File: src/rtl/exercise_1_pkg.sv
// Shared constants for the selectable unsigned divider: default width and pair-select codes.
package exercise_1_pkg;

    localparam int WIDTH_DEFAULT = 8;

    typedef enum logic [1:0] {
        SEL_AB = 2'b00,
        SEL_BC = 2'b01,
        SEL_CD = 2'b10,
        SEL_DA = 2'b11
    } sel_e;

endpackage

File: src/rtl/exercise_1_if.sv
// Operand/result bundle for the divider: four operands and a pair select in, quotient and error out.
interface exercise_1_if
    import exercise_1_pkg::*;
#(
    parameter int WIDTH = WIDTH_DEFAULT
) ();

    logic [WIDTH-1:0] A;
    logic [WIDTH-1:0] B;
    logic [WIDTH-1:0] C;
    logic [WIDTH-1:0] D;
    logic [1:0]       select;
    logic [WIDTH-1:0] out;
    logic             error;

    modport master (
        output A, B, C, D, select,
        input  out, error
    );

    modport slave (
        input  A, B, C, D, select,
        output out, error
    );

endinterface

File: src/rtl/exercise_1_restoring_divider.sv
// Combinational unsigned restoring divider: one shift/trial-subtract/restore row per quotient bit.
module restoring_divider #(
    parameter int WIDTH = 8
) (
    input  logic [WIDTH-1:0] dividend_i,
    input  logic [WIDTH-1:0] divisor_i,
    output logic [WIDTH-1:0] quotient_o,
    output logic [WIDTH-1:0] remainder_o,
    output logic             div_by_zero_o
);

    logic [WIDTH-1:0] rem_row [WIDTH+1];

    assign rem_row[0] = '0;

    for (genvar r = 0; r < WIDTH; r++) begin : g_row
        logic [WIDTH-1:0] trial_low;
        logic             fits;

        // The bit shifted out of the partial remainder makes the trial value exceed any
        // WIDTH-bit divisor, so the subtraction always fits and wraps back into WIDTH bits.
        assign trial_low = {rem_row[r][WIDTH-2:0], dividend_i[WIDTH-1-r]};
        assign fits      = rem_row[r][WIDTH-1] | (trial_low >= divisor_i);

        assign quotient_o[WIDTH-1-r] = fits;
        assign rem_row[r+1]          = fits ? (trial_low - divisor_i) : trial_low;
    end

    assign remainder_o   = rem_row[WIDTH];
    assign div_by_zero_o = (divisor_i == '0);

endmodule

File: src/rtl/exercise_1.sv
// Registered four-operand divider: picks a dividend/divisor pair, divides, and registers quotient and error.
module exercise_1
    import exercise_1_pkg::*;
#(
    parameter int WIDTH = WIDTH_DEFAULT
) (
    input  logic        clk,
    input  logic        rst,
    exercise_1_if.slave bus
);

    logic [WIDTH-1:0] dividend;
    logic [WIDTH-1:0] divisor;
    logic [WIDTH-1:0] out_d;
    logic [WIDTH-1:0] out_q;
    logic             error_d;
    logic             error_q;

    always_comb begin
        dividend = bus.A;
        divisor  = bus.B;
        case (sel_e'(bus.select))
            SEL_AB: begin dividend = bus.A; divisor = bus.B; end
            SEL_BC: begin dividend = bus.B; divisor = bus.C; end
            SEL_CD: begin dividend = bus.C; divisor = bus.D; end
            SEL_DA: begin dividend = bus.D; divisor = bus.A; end
            default: ;
        endcase
    end

    restoring_divider #(
        .WIDTH (WIDTH)
    ) u_div (
        .dividend_i    (dividend),
        .divisor_i     (divisor),
        .quotient_o    (out_d),
        .remainder_o   (),
        .div_by_zero_o (error_d)
    );

    always_ff @(posedge clk) begin
        if (rst) begin
            out_q   <= '0;
            error_q <= 1'b0;
        end else begin
            out_q   <= out_d;
            error_q <= error_d;
        end
    end

    assign bus.out   = out_q;
    assign bus.error = error_q;

endmodule

File: src/flat_wrapper.sv
// flat-port wrapper written by rule: the top's interface ports become plain ports
module exercise_1_flat import exercise_1_pkg::*;
#(
    parameter int WIDTH = WIDTH_DEFAULT
)
  (clk, rst, bus_A, bus_B, bus_C, bus_D, bus_select, bus_out, bus_error);
  exercise_1_if #(.WIDTH(WIDTH)) bus_i ();
  input  logic clk;
  input  logic rst;
  input wire logic [$bits(bus_i.A)-1:0] bus_A;
  input wire logic [$bits(bus_i.B)-1:0] bus_B;
  input wire logic [$bits(bus_i.C)-1:0] bus_C;
  input wire logic [$bits(bus_i.D)-1:0] bus_D;
  input wire logic [$bits(bus_i.select)-1:0] bus_select;
  output wire logic [$bits(bus_i.out)-1:0] bus_out;
  output wire logic [$bits(bus_i.error)-1:0] bus_error;
  assign bus_i.A = bus_A;
  assign bus_i.B = bus_B;
  assign bus_i.C = bus_C;
  assign bus_i.D = bus_D;
  assign bus_i.select = bus_select;
  assign bus_out = bus_i.out;
  assign bus_error = bus_i.error;
  exercise_1 #(.WIDTH(WIDTH)) u_core (.clk(clk), .rst(rst), .bus(bus_i));
endmodule
File: config.mk
export PLATFORM = ihp-sg13g2
export DESIGN_NAME = exercise_1_flat
export DESIGN_NICKNAME = d
export VERILOG_FILES = /design/src/rtl/exercise_1_pkg.sv /design/src/rtl/exercise_1_if.sv /design/src/rtl/exercise_1_restoring_divider.sv /design/src/rtl/exercise_1.sv /design/src/flat_wrapper.sv
export SDC_FILE = /design/constraint.sdc
export NUM_CORES = 1
export LEC_CHECK = 0
export ABC_CLOCK_PERIOD_IN_PS = 5500
export BUFFER_PORTS_ARGS = -buffer_cell sg13g2_buf_2
export CAP_MARGIN = 10
export CORE_UTILIZATION = 50
export DETAILED_ROUTE_END_ITERATION = 6
export PLACE_DENSITY = 0.68
export SLEW_MARGIN = 10
export SYNTH_ARGS = -nofsm -noshare
export SYNTH_HDL_FRONTEND = slang
export SYNTH_SLANG_ARGS = --single-unit
File: constraint.sdc
create_clock -name clk -period 5.5 [get_ports clk]
set_input_delay 0.275 -clock clk [delete_from_list [all_inputs] [get_ports clk]]
set_output_delay 0.275 -clock clk [all_outputs]
set_load 0.005 [all_outputs]
# After elaboration in Yosys (flattened, before gate mapping)
# Cells that the tools add are included.
word_totals:
  wordCells: 38
  ff_bits: 9
  output_inout_bits: 9
classes:
  bitwise_logic: 7
  eq_ne: 3
  order_cmp: 8
  addsub: 7
  reduce_logical: 2
  muxes: 9
op_table:
  columns: ["op", "n"]
  rows:
  - ["8-bit case mux with 4 select lines", 2]
  - ["8-bit greater-or-equal comparator", 7]
  - ["8-bit 2-to-1 mux", 7]
  - ["8-bit subtractor", 6]
  - ["1-bit by 8-bit greater-or-equal comparator with 1-bit output", 1]
  - ["8-bit logical NOT", 1]
  - ["1-bit by 8-bit subtractor with 8-bit output", 1]
  - ["1-bit bitwise OR", 7]
  - ["2-bit == test (second input constant)", 2]
  - ["2-bit by 1-bit == test with 1-bit output (second input constant)", 1]
  - ["2-bit logical NOT", 1]

# Longest topological paths before layout
# Gate-level depths: netlist (run 1).
logic_depth:
  depth_word: 24
  depth_mapped: 36
  depth_no_buf: 25

# Modules after synthesis
# A second synthesis (run 1) with hierarchy kept.
hier_totals:
  hier_cells: 636
  area_unflattened_um2: 7210.0
modules_own_cells:
  columns: ["mod", "area_per_inst_um2", "seq_area_each_um2", "cells_per_inst", "n_inst"]
  rows:
  - ["restoring_divider", 5925.5, 0.0, 596, 1]
  - ["exercise_1", 1284.6, 440.9, 40, 1]

# Worst setup path after synthesis (run 1)
# Ideal clock, no wire load.
synth_timing:
  path_kind: "input-to-reg"
  startpoint: "in bus_select[1]"
  endpoint: "reg u_core.out_q[0] (netlist: u_core.bus.out[0])"
  arrival_ns: 4.504
  slack_ns: 0.860
  path_buffers: 8
  stages: 33
  cell_sequence: "buf_16 > mux4_1 > buf_4 > or4_1 > buf_4 > nor2_1 > o21ai_1 > a21o_1 > buf_1 > a221oi_1 > mux2_1 > a221oi_1 > a221oi_1 > or2_1 > a21oi_2 > mux2_1 > o21ai_1 > buf_4 > a221oi_1 > nor4_2 > buf_8 > mux2_1 > nand4_1 > nand4_1 > buf_1 > o21ai_1 > a22oi_1 > buf_8 > or3_1 > a221oi_1 > nand4_1 > a221oi_1 > a221oi_1"
synth_via:
  elab_chain_len: 24
  word_cells_on_any_way: 35
  cone_classes: "add/sub: 7; order compare: 8; eq/ne: 3; mux: 9; bitwise: 7; reduce/logical: 1"
synth_lines:
  columns: ["element", "line_no", "text"]
  rows:
  - ["start: declaration", "flat_wrapper.sv:14", "input wire logic [$bits(bus_i.select)-1:0] bus_select;"]
  - ["2-bit == test, or another cell as far along", "exercise_1.sv:22", "case (sel_e'(bus.select))"]
  - ["8-bit case mux with 4 select lines", "exercise_1.sv:22", null]
  - ["1-bit by 8-bit subtractor with 8-bit output / 1-bit by 8-bit greater-or-equal comparator with 1-bit output (equally long branches)", "exercise_1_restoring_divider.sv:26, exercise_1_restoring_divider.sv:23", null]
  - ["8-bit 2-to-1 mux", "exercise_1_restoring_divider.sv:26", "assign rem_row[r+1] = fits ? (trial_low - divisor_i) : trial_low;"]
  - ["8-bit greater-or-equal comparator", "exercise_1_restoring_divider.sv:23", "assign fits = rem_row[r][WIDTH-1] | (trial_low >= divisor_i);"]
  - ["1-bit bitwise OR", "exercise_1_restoring_divider.sv:23", null]
  - ["8-bit 2-to-1 mux", "exercise_1_restoring_divider.sv:26", null]
  - ["8-bit greater-or-equal comparator", "exercise_1_restoring_divider.sv:23", null]
  - ["(+8 left out)", null, null]
  - ["8-bit greater-or-equal comparator", "exercise_1_restoring_divider.sv:23", null]
  - ["1-bit bitwise OR", "exercise_1_restoring_divider.sv:23", null]
  - ["8-bit 2-to-1 mux", "exercise_1_restoring_divider.sv:26", null]
  - ["8-bit greater-or-equal comparator", "exercise_1_restoring_divider.sv:23", null]
  - ["1-bit bitwise OR", "exercise_1_restoring_divider.sv:23", null]
  - ["8-bit 2-to-1 mux", "exercise_1_restoring_divider.sv:26", null]
  - ["8-bit greater-or-equal comparator", "exercise_1_restoring_divider.sv:23", null]
  - ["1-bit bitwise OR (*)", "exercise_1_restoring_divider.sv:23", null]
  - ["end signal: assignment", "exercise_1.sv:46", "out_q <= out_d;"]
  - ["end: declaration", "exercise_1.sv:15", "logic [WIDTH-1:0] out_q;"]
# Every way passes the cells marked *; elsewhere a longest branch is shown, timed or not.
# A chain may end at the register's enable or synchronous reset.

# Worst setup path after layout (run 1)
# Ends and elaborated chain as after synthesis.

==> results of run 1 <==
-- cells by family (layout without fill, tap and decap cells) --
group,after synthesis,count (layout),share of synthesized area [%]
flip-flops,9,9,6.935
other,1,9,0.1142
buffers and inverters,74,153,11.62
multiplexers,34,34,15.38
AO/OA/AOI/OAI,132,132,22.28
AND/OR/NAND/NOR,274,274,40.01
XOR/XNOR,16,16,3.653
-- power by group through the flow --
stage,clock network (mW),registers [mW],logic [mW]
floorplan,0,0.0973,0.290
global placement,0,0.0971,0.356
detailed placement,0,0.0970,0.363
CTS,0.0348,0.0960,0.365
global route,0.0383,0.0962,0.419
finish,0.0337,0.0960,0.384
-- placed cells by master (no fill, tap or decap), drive strengths merged, types with 13 or more instances in the layout --
cell,Yosys,final
a221oi,20,20
a21o,17,17
o21ai,49,49
inv,21,22
and2,24,24
a21oi,34,34
nor3,20,20
nand2,49,49
nand2b,22,22
nand3,29,29
mux2,16,16
nor2,52,52
buf,53,131
mux4,18,18
nor4,13,13
nand4,17,17
-- registers in the layout, indices dropped and copies added (netlist names) --
register and flops:
u_core.bus.out 8, u_core.bus.error 1
-- final timing paths --
check | start | to | cells after the start
min | rst | u_core.bus.out[1]$_SDFF_PP0_ | 2
max | bus_select[1] | u_core.bus.out[0]$_SDFF_PP0_ | 32
-- final cells by class --
class	count	area (um2)
timing repair buffer	128	1047
clock buffer	3	43.55
sequential	9	440.9
clock inverter	1	5.443
multi-input combinational	456	5176
fill	760	5420
tie	9	65.32
inverter	21	114.3
-- routing by layer --
layer | global-route usage, % | routed length, um
Metal5 | 0 | 5
Metal4 | 0.5920 | 1253
Metal3 | 15.47 | 7295
Metal2 | 24.59 | 7926
-- stage by stage --
| stage | total power, mW | instances |
|---|---|---|
| after floorplan | 0.3878 | 548 |
| after global placement | 0.4530 | 604 |
| after detailed placement | 0.4602 | 604 |
| after CTS | 0.4957 | 608 |
| after global routing | 0.5531 | 627 |
| final | 0.5142 | 627 |
-- timing repair --
action	CTS	global route
setup endpoints to repair	0	1
hold endpoints to repair	0	0
resized for setup	0	11
setup buffers	0	19
==> flow_summary_export.csv, run 1 <==
group,metric,value,unit
outcome,status,"finished, final reports clean",
setup_path,max_stage_delay,0.28,ns
min_path,hold_path.class,"input pin to flop",
finish,fin_util,55.98,%
finish,fin_nets,664,
setup_path,cpMostUsedCell,"a221oi_1",
setup_path,cp-end-kind,"flop",
die,die_x,147.8,um
clock_network,ctsRootBufferMaster,"buf_4",
grt,grt_pass1_vias,4238,
pwr,power.leakage,360.1,nW
place,hpwl,13480,um
grt,globalRouteTotalUtil,9.882,%
sta,fin_crit_sh,95.85,%
setup_path,cp-start-kind,"input pin",
routing,drt_iter0_drc,439,
synthesis,synthDistinctLibCells,42,
routing,num_vias,4434,
grt,grt_overflow_total,0,
pwr,swShare,47.51,%
sta,setup_ws,0.2282,ns
synthesis,synth_area_per_cell,11.77,um2
synthesis,yosysMostFrequentCell,"nor2_1",
routing,ant_nets,0,
routing,via_per_inst,7.072,
pwr,p_sw,0.2443,mW
finish,drive_above_1_share,12.92,%
place,io_buffers,44,
clock_network,cts.reportedPaths.clkPinSlew,0.04,ns
pwr,power_density,74.60,nW/um2
setup_path,cp_slowest_cell,"mux4_1",
sta,timing.final.hold_violations,0,
synthesis,synthTopCellsByArea,"mux4_1 11%, o21ai_1 7.0%, dfrbpq_1 6.9%, nor2_1 5.7%, nand2_1 5.4%",
sta,relSlewSlack,81.94,%
sta,tightestPinTransition,0.4527,ns
pwr,clkPwrFrac,6.6,%
setup_path,cp_top_family,"compound AO/OA/AOI/OAI gates",
sta,max_freq,189.7,MHz
routing,wl,16480,um
clock_network,clkSinkCount,9,
synthesis,ys_ff_latch,9,
clock_network,numCtsBuffers,3,
synthesis,synth_seq_area_share,6.935,%
die,row_count,29,
die,start_util,51.64,%
setup_path,path_max_fanout,8,
setup_path,required,5.53,ns
synthesis,syn_inst,540,
clock_network,clk_path_buf_depth,2,
sta,min_period,5.272,ns
sta,worst_hold_slack,0.2911,ns
synthesis,syn-cell-area,6358,um2
sta,setup_tns,0,ns
pwr,power_frac_seq,18.7,%
synthesis,synth_area_leader_cell,"mux4_1",
synthesis,synth_common_cells,"50 x nor2_1, 49 x o21ai_1, 47 x nand2_1",
place,placed_cell_area,6666,um2
sta,setup_violations,0,
grt,grt_start_max_net_pins,9,
finish,final_area,6893,um2
sta,timing.final.max_slew_violations,0,
clock_network,cts_max_level,1,
routing,drtPass1Iterations,5,
synthesis,yosys_most_used_dff,"dfrbpq_1",
die,fp.dieH,147.8,um
clock_network,cts_tree,"built",
setup_path,crit_buf_inv,7,
grt,grt_pass1_wl,25980,um
clock_network,hold_buffers,0,
pwr,p_int,0.2696,mW
grt,antenna_found_initial,0,
place,place_ws,-0.07165,ns
die,core-area,12310,um2
job,max_cap_violations,0,
routing,route.detailed.drc,0,
setup_path,criticalPathCategory,"input pin to flop",
routing,routedWlPerCell,26.29,um
place,routabilityCongestion,0.5256,
die,tapCellCount,0,
die,io-pin-count,45,
synthesis,synth_top_area_share,10.79,%
die,die_area,21830,um2
pwr,combPwrFrac,74.8,%
sta,drv_fanout,0,
finish,syn_to_final_growth,8.419,%
pwr,vdd_ir_drop_max,0.9504,mV
finish,antenna_cells,0,
setup_path,arrival,5.30,ns
synthesis,yosysWarnings,1,
No activity file was read; power rests on OpenSTA's default activity.
==> run 2: changes to the inputs <==
--- a/config.mk
+++ b/config.mk
@@ -5,12 +5,14 @@
 export SDC_FILE = /design/constraint.sdc
 export NUM_CORES = 1
 export LEC_CHECK = 0
+export ABC_AREA = 1
 export ABC_CLOCK_PERIOD_IN_PS = 5500
 export BUFFER_PORTS_ARGS = -buffer_cell sg13g2_buf_2
 export CAP_MARGIN = 10
+export CORE_ASPECT_RATIO = 1.25
 export CORE_UTILIZATION = 50
 export DETAILED_ROUTE_END_ITERATION = 6
-export PLACE_DENSITY = 0.68
+export PLACE_DENSITY = 0.72
 export SLEW_MARGIN = 10
 export SYNTH_ARGS = -nofsm -noshare
 export SYNTH_HDL_FRONTEND = slang
==> flow_summary_export.csv, run 2 <==
group,metric,value,unit
sta,relSlewSlack,88.53,%
min_path,hold_path.class,"input pin to flop",
synthesis,synth_area_per_cell,10.22,um2
pwr,p_total,0.3806,mW
grt,globalRouteTotalUtil,7.561,%
place,routabilityCongestion,0.5173,
clock_network,clk_path_buf_depth,2,
outcome,status,"finished, final reports clean",
die,row_count,24,
setup_path,max_stage_delay,0.16,ns
die,fp.dieH,127.6,um
setup_path,path_max_fanout,8,
finish,antenna_cells,0,
sta,timing.final.max_slew_violations,0,
finish,final_common_cell,"nand2_1",
routing,routedWlPerCell,18.28,um
die,start_util,51.53,%
die,io-pin-count,45,
setup_path,cpMostUsedCell,"nand2_2",
clock_network,hold_buffers,0,
synthesis,synth_seq_area_share,12.85,%
sta,fin_crit_sh,92.25,%
pwr,power.leakage,169.9,nW
synthesis,yosysMostFrequentCell,"nand2_1",
sta,drv_fanout,0,
synthesis,synth_area_leader_cell,"nand2_1",
routing,drtPass1Iterations,4,
die,tapCellCount,0,
synthesis,yosys_most_used_dff,"dfrbpq_1",
synthesis,ys_ff_latch,9,
sta,tightestPinTransition,0.2875,ns
synthesis,yosysWarnings,1,
grt,grt_pass1_vias,2121,
routing,route.detailed.drc,0,
routing,num_vias,2325,
die,core-area,6662,um2
routing,ant_nets,0,
sta,setup_tns,0,ns
clock_network,cts_tree,"built",
finish,fin_util,62.39,%
sta,max_freq,197.1,MHz
setup_path,criticalPathCategory,"input pin to flop",
die,die_x,109.1,um
finish,syn_to_final_growth,21.09,%
place,hpwl,6687,um
grt,grt_start_max_net_pins,9,
setup_path,cp-end-kind,"flop",
place,dp.cells,400,
clock_network,ctsRootBufferMaster,"buf_4",
die,die_area,13930,um2
finish,largest_reg_flops,8,
finish,fin_nets,456,
grt,grt_pass1_wl,12390,um
setup_path,required,5.54,ns
grt,grt_overflow_total,0,
finish,drive_above_1_share,26.01,%
clock_network,numCtsBuffers,3,
place,io_buffers,44,
synthesis,synth_common_cells,"75 x nand2_1, 31 x inv_1, 28 x nand2_2, 28 x nand3_1, 28 x nor2_1",
synthesis,synthDistinctLibCells,32,
clock_network,clkSinkCount,9,
sta,setup_violations,0,
setup_path,endpoint,"u_core.bus.out[0]$_SDFF_PP0_",
synthesis,synth_top_area_share,15.86,%
clock_network,cts_max_level,1,
setup_path,cp_slowest_cell,"nand3_1",
setup_path,cp-start-kind,"input pin",
finish,final_area,4157,um2
finish,layout_common_cells,"72 x nand2_1, 47 x buf_2, 31 x nand2_2, 31 x inv_1",
routing,drt_iter0_drc,141,
setup_path,crit_cells,60,
synthesis,syn_inst,336,
pwr,vdd_ir_drop_max,1.119,mV
finish,layoutNonFillerInstCount,419,
job,max_cap_violations,0,
place,placed_cell_area,3905,um2
setup_path,cp_top_family,"simple AND/OR/NAND/NOR gates",
setup_path,arrival,5.12,ns
sta,timing.final.hold_violations,0,
setup_path,crit_start,"bus_select[0]",
setup_path,crit_buf_inv,4,
routing,via_per_inst,5.549,
grt,antenna_found_initial,0,
clock_network,cts.reportedPaths.clkPinSlew,0.04,ns
pwr,power_density,91.56,nW/um2
routing,wl,7660,um
synthesis,syn-cell-area,3433,um2
sta,min_period,5.074,ns
synthesis,synthTopCellsByArea,"nand2_1 16%, dfrbpq_1 13%, nand2_2 8.9%, nand3_1 7.4%, nor2_1 5.9%",
-- run 2: changes by cell type after synthesis, moves of 10 or more --
cell      change
a21o_1       -16
a221oi_1     -20
and2_1       -22
buf_1        -23
inv_1        +10
mux2_1       -14
mux4_1       -18
nand2_1      +28
nand2_2      +26
nand2b_1     -12
nor2_1       -22
nor3_1       -18
nor4_1       -10
o21ai_1      -31
-- run 2: how the worst min path moves through the flow --
stage | from | endpoint | slack (ns) | cells after the start
3_3_place_gp | rst | u_core.bus.out[5]$_SDFF_PP0_ | 0.45 | 2
3_5_place_dp | rst | u_core.bus.out[3]$_SDFF_PP0_ | 0.45 | 2
2_1_floorplan | rst | u_core.bus.out[1]$_SDFF_PP0_ | 0.33 | 1
6_report | rst | u_core.bus.out[3]$_SDFF_PP0_ | 0.29 | 2
4_1_cts | rst | u_core.bus.out[3]$_SDFF_PP0_ | 0.28 | 2
5_1_grt | rst | u_core.bus.out[3]$_SDFF_PP0_ | 0.29 | 2
-- run 2: what timing repair did --
action | in CTS | in global routing
endpoints found under the setup margin | 0 | 1
setup buffers | 0 | 15
resized for setup | 0 | 17
-- run 2: area by class of cell --
class | instances | area (um2)
timing repair buffer | 79 | 705.8
inverter | 36 | 210.5
tie | 9 | 65.32
clock buffer | 3 | 43.55
clock inverter | 1 | 5.443
sequential | 9 | 440.9
multi-input combinational | 282 | 2685
fill | 419 | 2506
-- run 2: where the power goes --
| group | switching (mW) | internal (mW) |
|---|---|---|
| Combinational | 0.147 | 0.102 |
| Sequential | 0.000832 | 0.0963 |
| Clock | 0.0136 | 0.0205 |
| Total | 0.162 | 0.219 |
-- run 2: logic make-up after synthesis --
kind of cell / share of synthesized area [%]
AOI/OAI and AO/OA: 16.63
xor gates and xnor gates: 7.612
buffers and inverters: 9.833
DFF: 12.85
muxes: 0.5286
other: 0.2115
and+or+nand+nor: 52.34
-- run 2: through the flow --
| stage | hold slack, ns | setup slack [ns] |
|---|---|---|
| floorplan | 0.3309 | 0.9038 |
| global placement | 0.4536 | 0.2971 |
| detailed placement | 0.4543 | 0.1257 |
| CTS | 0.2789 | 0.2936 |
| global route | 0.2912 | -0.06548 |
| finish | 0.2861 | 0.4264 |
-- run 2: metal layers --
layer	up-vias	global-route usage, %	wire (um)
Metal5	-	0	1
Metal4	2	0	248
Metal3	57	9.575	2822
Metal2	999	22.74	4588
Metal1	1267	-	-
==> run 3: changes to the inputs <==
--- a/config.mk
+++ b/config.mk
@@ -10,7 +10,9 @@
 export BUFFER_PORTS_ARGS = -buffer_cell sg13g2_buf_2
 export CAP_MARGIN = 10
 export CORE_ASPECT_RATIO = 1.25
+export CORE_MARGIN = 20
 export CORE_UTILIZATION = 50
+export CTS_CLUSTER_DIAMETER = 100
 export DETAILED_ROUTE_END_ITERATION = 6
 export PLACE_DENSITY = 0.72
 export SLEW_MARGIN = 10
==> flow_summary_export.csv, run 3 (synthesis results as in run 2) <==
group,metric,value,unit
clock_network,clk_path_buf_depth,2,
job,max_cap_violations,0,
die,start_util,53.42,%
routing,num_vias,2453,
outcome,status,"finished, final reports clean",
setup_path,crit_buf_inv,10,
routing,routedWlPerCell,19.45,um
setup_path,max_stage_delay,0.19,ns
die,die_area,15140,um2
finish,largest_reg_flops,8,
setup_path,cp_top_family,"simple AND/OR/NAND/NOR gates",
routing,drtPass1Iterations,4,
pwr,power.leakage,154.4,nW
routing,drt_iter0_drc,166,
clock_network,cts_max_level,1,
place,place_ws,0.09147,ns
routing,ant_nets,0,
place,routabilityCongestion,0.5689,
clock_network,numCtsBuffers,3,
routing,via_per_inst,5.691,
setup_path,arrival,5.18,ns
place,hpwl,6969,um
setup_path,required,5.56,ns
routing,wl,8382,um
clock_network,hold_buffers,0,
min_path,hold_path.class,"input pin to flop",
grt,grt_start_max_net_pins,9,
setup_path,cpMostUsedCell,"nand2_2",
grt,antenna_found_initial,0,
routing,wl_metal3,3334,um
finish,drive_above_1_share,25.99,%
finish,num-fill-cells,384,
sta,drv_fanout,0,
sta,max_freq,195.0,MHz
finish,antenna_cells,0,
finish,fin_nets,468,
sta,timing.final.max_slew_violations,0,
finish,fin_util,66.26,%
pwr,vdd_ir_drop_max,0.7881,mV
setup_path,path_max_fanout,7,
grt,grt_pass1_wl,13360,um
setup_path,cp_slowest_cell,"o21ai_1",
finish,final_common_cell,"nand2_1",
die,fp.dieH,132.6,um
routing,wl_metal2,4501,um
die,io-pin-count,45,
pwr,power_density,91.81,nW/um2
routing,wl_metal4,546,um
die,die_x,114.1,um
clock_network,ctsRootBufferMaster,"buf_4",
sta,min_period,5.127,ns
clock_network,cts_tree,"built",
sta,setup_tns,0,ns
sta,relSlewSlack,91.09,%
setup_path,criticalPathCategory,"input pin to flop",
clock_network,cts.reportedPaths.clkPinSlew,0.04,ns
die,tapCellCount,0,
clock_network,clkSinkCount,9,
sta,tightestPinTransition,0.2235,ns
finish,final_area,4258,um2
grt,grt_pass1_vias,2271,
place,io_buffers,44,
sta,setup_ws,0.3727,ns
setup_path,cp-start-kind,"input pin",
finish,syn_to_final_growth,24.05,%
finish,layout_common_cells,"72 x nand2_1, 47 x buf_2, 40 x buf_1, 32 x inv_1, 31 x nand2_2",
die,row_count,23,
sta,setup_violations,0,
routing,route.detailed.drc,0,
grt,grt_overflow_total,0,
grt,globalRouteTotalUtil,7.601,%
place,placed_cell_area,3905,um2
die,core-area,6427,um2
sta,timing.final.hold_violations,0,
sta,fin_crit_sh,93.22,%
setup_path,cp-end-kind,"flop",
==> run 3: repair_timing <==
action,CTS,global route
setup buffers,0,29
gates resized for setup,0,17
endpoints found under the setup margin,0,2
==> run 3: final cells by class <==
class / count / area [um2] / area share, %
multi-input combinational: 282 / 2705 / 63.53
clock inverter: 1 / 5.443 / 0.1278
sequential: 9 / 440.9 / 10.35
tie: 9 / 65.32 / 1.534
inverter: 36 / 205.0 / 4.815
clock buffer: 3 / 43.55 / 1.023
timing repair buffer: 91 / 792.9 / 18.62
==> run 3: report_power, final <==
part | total (mW) | switching [mW] | internal, mW
logic | 0.258 | 0.152 | 0.107
clock network | 0.0357 | 0.0151 | 0.0205
registers | 0.0969 | 0.000660 | 0.0962
total | 0.391 | 0.167 | 0.223
==> run 3: through the flow <==
stage,hold WS [ns],total power [mW],std cells
6_report,0.2862,0.3910,431
5_1_grt,0.3073,0.4236,431
4_1_cts,0.2901,0.3709,402
3_5_place_dp,0.4717,0.3351,398
3_3_place_gp,0.4827,0.3300,398
2_1_floorplan,0.3309,0.2855,344
==> run 3: path summary, 6_finish.rpt <==
path                                        to  slack, ns     startpoint  cells after the start
setup / recovery  u_core.bus.out[0]$_SDFF_PP0_       0.37  bus_select[0]                     59
hold / removal    u_core.bus.out[1]$_SDFF_PP0_       0.29            rst                      2
==> run 3: layer usage <==
layer / vias up / track usage (%) / share of wire [%]
Metal1: 1296 / - / -
Metal2: 1062 / 20.27 / 54
Metal3: 95 / 11.09 / 40
Metal4: 0 / 0 / 6.5
Metal5: - / 0 / 0
